[src/rtl/any1_pkg.sv]
// Shared opcode constants and the resolved-branch record for the branch resolve stage.
package any1_pkg;

    localparam int PC_W = 32;

    localparam logic [7:0] BEQ  = 8'h26;
    localparam logic [7:0] BNE  = 8'h27;
    localparam logic [7:0] BLT  = 8'h28;
    localparam logic [7:0] BGE  = 8'h29;
    localparam logic [7:0] BLTU = 8'h2A;
    localparam logic [7:0] BGEU = 8'h2B;

    typedef struct packed {
        logic            taken;
        logic            mispred;
        logic [PC_W-1:0] pc;
        logic [PC_W-1:0] redirect_pc;
    } br_res_t;

endpackage

[src/rtl/any1_eval_branch.sv]
// Branch condition evaluator: purely combinational compare selected by inst[7:0].
// Unknown opcodes evaluate as not taken.
module any1_eval_branch
    import any1_pkg::*;
#(
    parameter int WID = 64
) (
    input  logic [63:0]    inst,
    input  logic [WID-1:0] a,
    input  logic [WID-1:0] b,
    output logic           takb
);

    // Only the opcode byte steers the compare.
    logic unused_inst_hi;
    assign unused_inst_hi = ^inst[63:8];

    always_comb begin
        takb = 1'b0;
        case (inst[7:0])
            BEQ:     takb = (a == b);
            BNE:     takb = (a != b);
            BLT:     takb = ($signed(a) <  $signed(b));
            BGE:     takb = ($signed(a) >= $signed(b));
            BLTU:    takb = (a <  b);
            BGEU:    takb = (a >= b);
            default: takb = 1'b0;
        endcase
    end

endmodule

[src/rtl/any1_branch_resolve.sv]
// Branch resolve stage: one-entry result register, epoch-based squash, one-cycle redirect.
// Latency 1 cycle; in_ready_o = !full || out_ready_i, output held while stalled.
module any1_branch_resolve
    import any1_pkg::*;
#(
    parameter int WID    = 64,
    parameter int AWID   = 32,
    parameter int FT_INC = 8,
    parameter int CNTW   = 32
) (
    input  logic            clk_i,
    input  logic            rst_ni,
    input  logic            in_valid_i,
    output logic            in_ready_o,
    input  logic [63:0]     inst_i,
    input  logic            is_branch_i,
    input  logic [AWID-1:0] pc_i,
    input  logic [AWID-1:0] tgt_i,
    input  logic [WID-1:0]  a_i,
    input  logic [WID-1:0]  b_i,
    input  logic            pred_taken_i,
    input  logic [AWID-1:0] pred_tgt_i,
    input  logic            epoch_i,
    output logic            out_valid_o,
    input  logic            out_ready_i,
    output logic            out_taken_o,
    output logic            out_mispred_o,
    output logic [AWID-1:0] out_pc_o,
    output logic            redirect_o,
    output logic [AWID-1:0] redirect_pc_o,
    output logic            epoch_o,
    output logic [CNTW-1:0] br_cnt_o,
    output logic [CNTW-1:0] mp_cnt_o
);

    logic            takb;
    logic            full_q;
    logic            redirect_q;
    logic            epoch_q;
    br_res_t         res_d;
    br_res_t         res_q;
    logic [CNTW-1:0] br_cnt_q;
    logic [CNTW-1:0] mp_cnt_q;
    logic            accept;
    logic            load;

    any1_eval_branch #(.WID(WID)) u_eval (
        .inst (inst_i),
        .a    (a_i),
        .b    (b_i),
        .takb (takb)
    );

    assign in_ready_o = !full_q || out_ready_i;
    assign accept     = in_valid_i && in_ready_o;
    // Ops fetched before the last redirect carry the old epoch and are swallowed.
    assign load       = accept && (epoch_i == epoch_q);

    always_comb begin
        res_d             = '0;
        res_d.taken       = is_branch_i && takb;
        res_d.mispred     = is_branch_i && ((res_d.taken != pred_taken_i) ||
                                            (res_d.taken && (pred_tgt_i != tgt_i)));
        res_d.pc          = pc_i;
        res_d.redirect_pc = res_d.taken ? tgt_i : pc_i + AWID'(FT_INC);
    end

    always_ff @(posedge clk_i or negedge rst_ni) begin
        if (!rst_ni) begin
            full_q     <= 1'b0;
            res_q      <= '0;
            redirect_q <= 1'b0;
            epoch_q    <= 1'b0;
            br_cnt_q   <= '0;
            mp_cnt_q   <= '0;
        end else begin
            if (load) begin
                full_q <= 1'b1;
                res_q  <= res_d;
            end else if (out_ready_i) begin
                full_q <= 1'b0;
            end
            redirect_q <= load && res_d.mispred;
            if (load && res_d.mispred) begin
                epoch_q <= ~epoch_q;
            end
            if (load && is_branch_i && (br_cnt_q != '1)) begin
                br_cnt_q <= br_cnt_q + CNTW'(1);
            end
            if (load && res_d.mispred && (mp_cnt_q != '1)) begin
                mp_cnt_q <= mp_cnt_q + CNTW'(1);
            end
        end
    end

    assign out_valid_o   = full_q;
    assign out_taken_o   = res_q.taken;
    assign out_mispred_o = res_q.mispred;
    assign out_pc_o      = res_q.pc;
    assign redirect_o    = redirect_q;
    assign redirect_pc_o = res_q.redirect_pc;
    assign epoch_o       = epoch_q;
    assign br_cnt_o      = br_cnt_q;
    assign mp_cnt_o      = mp_cnt_q;

endmodule
[config.mk]
export PLATFORM = asap7
export DESIGN_NAME = any1_branch_resolve
export DESIGN_NICKNAME = d
export VERILOG_FILES = /design/src/rtl/any1_pkg.sv /design/src/rtl/any1_eval_branch.sv /design/src/rtl/any1_branch_resolve.sv
export SDC_FILE = /design/constraint.sdc
export NUM_CORES = 1
export LEC_CHECK = 0
export ABC_AREA = 1
export BUFFER_PORTS_ARGS = -buffer_cell BUFx3_ASAP7_75t_R
export CAP_MARGIN = 20
export CELL_PAD_IN_SITES_DETAIL_PLACEMENT = 0
export CELL_PAD_IN_SITES_GLOBAL_PLACEMENT = 2
export CORE_ASPECT_RATIO = 0.75
export CORE_UTILIZATION = 29
export CORNER = BC
export CTS_CLUSTER_SIZE = 30
export DETAILED_ROUTE_END_ITERATION = 8
export GPL_TIMING_DRIVEN = 0
export PLACE_DENSITY = 0.83
export SKIP_CTS_REPAIR_TIMING = 1
export SLEW_MARGIN = 20
export SYNTH_ARGS = -nofsm -noshare
export SYNTH_HDL_FRONTEND = slang
export SYNTH_HIERARCHICAL = 1
export SYNTH_MINIMUM_KEEP_SIZE = 0
export SYNTH_SLANG_ARGS = --single-unit
[constraint.sdc]
# times in ps, capacitances in fF
create_clock -name clk_i -period 330 [get_ports clk_i]
set_clock_uncertainty 20 [all_clocks]
set_input_delay 0 -clock clk_i [delete_from_list [all_inputs] [get_ports clk_i]]
set_output_delay 0 -clock clk_i [all_outputs]
set_load 2 [all_outputs]
==> summary.md <==
| Metric | Value |
|---|---|
| P_leak | `167 nW` |
| Hold Path Class | `in -> reg` |
| Status | `finished, final reports clean` |
| Critical-path cell list | `BUFx3 > XNOR2x1 > NAND2x2 > NOR2x2 > NAND3x1 > NOR2x2 > NAND2x2 > NOR2x1 > OAI21x1 > NOR2x1 > AOI21x1 > NAND3x2 > AND2x4 > NAND3x1 > NOR2x1 > NAND2x1 > NOR3x1 > AOI21x1 > BUFx12 > NAND2x2 > BUFx6f > XOR2x2` |
| Clock latency on the worst-skew pair | `62 ps` |
| Gpl congestion | `roughly 0.59` |
| CTS tree | `built` |
| Final core occ | `about 42%` |
| Total Wirelength | `approximately 5500 um` |
| CP endpoint kind | `flop` |
| Die area | `769 um^2` |
| Hold_ws | `between 2 and 3 ps` |
| Total power | `3.63 mW` |
| Slew @ Worst Pin | `191 ps` |
| Startpoint types | `primary input` |
| Fin. Hold Viols | `0` |
| Crit Path Class | `in -> reg` |
| Via Count | `16,700` |
| Tot GR Track Use | `8.06%` |
| Iter 0 DRT Violations | `approximately 300` |
| Worst Path Buf+Inv | `3` |
| CP max stage cell | `XOR2x2` |
| Initial Utilization | `29.2%` |
| Final worst slack | `6.75 ps` |
| Setup WS pre-CTS | `-67.7 ps` |
| Root Buffer | `BUFx8` |
| Period utilization | `just under 100%` |
| First-pass GRT wire length | `7680 um` |
| Cell Area, Synth | `around 190 um^2` |
| Pwr Density | `about 13,000 nW/um^2` |
| Critical path's largest stage delay | `approximately 24 ps` |
| Endpoints failing setup | `0` |
| Total congestion overflow | `0` |
| Mapped Avg Cell Area | `around 0.12 um^2` |
| Post-synthesis sequential area ratio | `26.3%` |
| Top-Level Pins | `~430` |
| Top FF cell, synth | `DFFASRHQNx1` |
| Vias per cell | `between 6 and 7` |
| Family with the most delay on the worst path | `simple AND/OR/NAND/NOR gates` |
| R2R Path Start | `out_valid_o` |
| Number of CTS-inserted buffers | `17` |
| Area Growth Syn to Fin | `44.3%` |
| Pre-antenna DRT Iters | `4` |
| Ant. Diodes | `0` |
| # rows | `82` |
| Final #Nets | `2,806` |
| Top cell type by total area after synthesis | `DFFASRHQNx1` |
| Relative slew slack | `40.4%` |
| Die Y | `24.3 um` |
| Largest net degree at the start of global routing | `55` |
| WL/cell | `2.02 um` |
| Top cells by area, synth | `DFFASRHQNx1, NOR2x1, NAND2x1` |
| Synth async-reset ratio | `100%` |
| Final ANT Viol Nets | `0` |
| H-tree depth | `4` |
| Max-cap violation count | `0` |
| Vias in the first global route | `14,200` |
| Most frequent cell after synthesis | `INVx1` |
| Maximum vdd drop | `5.29 mV` |
| DRC Markers | `0` |
| Crit path from | `b_i[54]` |
| Max Root-Sink Buffers | `2` |
| Hold path startpoint | `tgt_i[22]` |
| Fmax | `3090 MHz` |
| Arrival time at the worst endpoint | `between 300 and 400 ps` |
| Clock transition at path regs | `10 ps` |
| Post-layout min period | `approximately 320 ps` |
| Distinct cells, synth | `42` |
| WP data required | `353 ps` |
| Synth cell count leaders | `INVx1, NOR2x1, NAND2x1, DFFASRHQNx1, OAI21x1` |
| Port bufs | `372` |
| Share of the synthesized area in the top cell type | `a little over a quarter` |
| Worst-path fanout max | `5` |
| Layout Cells excl Fill | `2,730` |
| Yosys warnings | `33` |
| DP Wirelength | `4410 um` |
| FF+latch count, synth | `133` |
| Share of layout cells above drive strength 1 | `a little under half` |
| Die span in x | `31.7 um` |
| Cells after Synth | `1,567` |
| Slew Limit Fails | `0` |
| Core Area | `656 um^2` |
| Placed cell count | `2,279` |
| Clk sink count | `133` |
[cells by family after synthesis]
kind of cell | share of synthesized area [%]
buf+inv | 9.42
compound gates | 17.4
xor+xnor | 12.6
other cells | 0.0228
fa+ha+maj | 0.342
flops | 26.3
simple gates | 34.0
[registers in the layout (all words and copies together), names as in the netlist]
register and cells:
out_valid_o 1, redirect_pc_o 32, mp_cnt_o 32, out_pc_o 32
br_cnt_o 32, out_mispred_o 1, epoch_o 1, out_taken_o 1
redirect_o 1
[per-layer routing]
metal / vias up / routed length, um / global-route usage [%]
M1: 6584 / - / -
M4: 271 / 657 / 4.03
M5: 6 / 271 / 2.90
M3: 968 / 2550 / 15.1
M2: 8874 / 2040 / 17.7
M7: - / 8 / 0
M6: 6 / 2 / 0
[per-stage QoR]
step	TNS (ps)	instance area [um^2]
floorplan	-36.3	198
global placement	-2836	236
detailed placement	-2869	237
CTS	-117	245
global route	-9.50	277
finish	0	277
[worst paths after layout]
path	cells after the start	end	slack (ps)
max in group asynchronous	7	br_cnt_o[6]	176
hold / removal	7	redirect_pc_o[22]	3
min in group asynchronous	6	out_pc_o[21]	6
hold reg to reg	1	mp_cnt_o[31]	17
setup reg to reg	14	redirect_pc_o[6]	12
setup / recovery	22	mp_cnt_o[0]	7
[area by class of cell]
type / count / area [um^2]
plain buffers: 28 / 3.53
clock buffers: 21 / 5.96
clock inverters: 11 / 1.91
fillers: 3230 / 380
inverters: 324 / 14.6
multi-input cells: 1081 / 124
flip-flops and latches: 133 / 50.4
well taps: 206 / 6.01
tie cells: 133 / 5.82
repair buffers: 793 / 64.9
[worst reg2reg max path: cells and delay by family, from the launching register on]
| kind | cells | stage delay [ps] |
|---|---|---|
| buffers and inverters | 9 | 173 |
| AO/OA/AOI/OAI | 2 | 34 |
| AND/OR/NAND/NOR | 3 | 34 |
| flip-flops | 1 | 42 |
[where the power goes]
part	switching, mW	internal [mW]	leakage [nW]
sequential	0.109	0.759	14.8
combinational	0.879	1.02	145
clock	0.330	0.538	6.78
total	1.32	2.31	167
[cells in the final DEF (no fill, tap or decap), types with 5 or more instances in the layout]
cell | synthesis | final
AND2x2 | 39 | 38
AND3x1 | 23 | 23
AND4x1 | 9 | 9
AND5x1 | 6 | 6
AO21x1 | 80 | 80
AO32x1 | 11 | 11
AOI21x1 | 80 | 80
AOI22x1 | 11 | 11
BUFx12f | 6 | 7
BUFx16f | 1 | 19
BUFx2 | 16 | 409
BUFx3 | 5 | 390
BUFx6f | 0 | 6
DFFASRHQNx1 | 133 | 133
INVx1 | 305 | 303
INVx2 | 17 | 19
INVx4 | 1 | 7
MAJx2 | 5 | 5
NAND2x1 | 191 | 188
NAND2x2 | 58 | 61
NAND3x1 | 58 | 57
NOR2x1 | 201 | 201
NOR2x2 | 15 | 15
NOR3x1 | 10 | 10
OA21x2 | 19 | 19
OA22x2 | 8 | 8
OAI21x1 | 88 | 88
OR4x1 | 5 | 5
TIEHIx1 | 1 | 133
XNOR2x1 | 15 | 15
XNOR2x2 | 44 | 44
XOR2x2 | 87 | 87
Note: power is estimated with default switching activity, not from simulation.
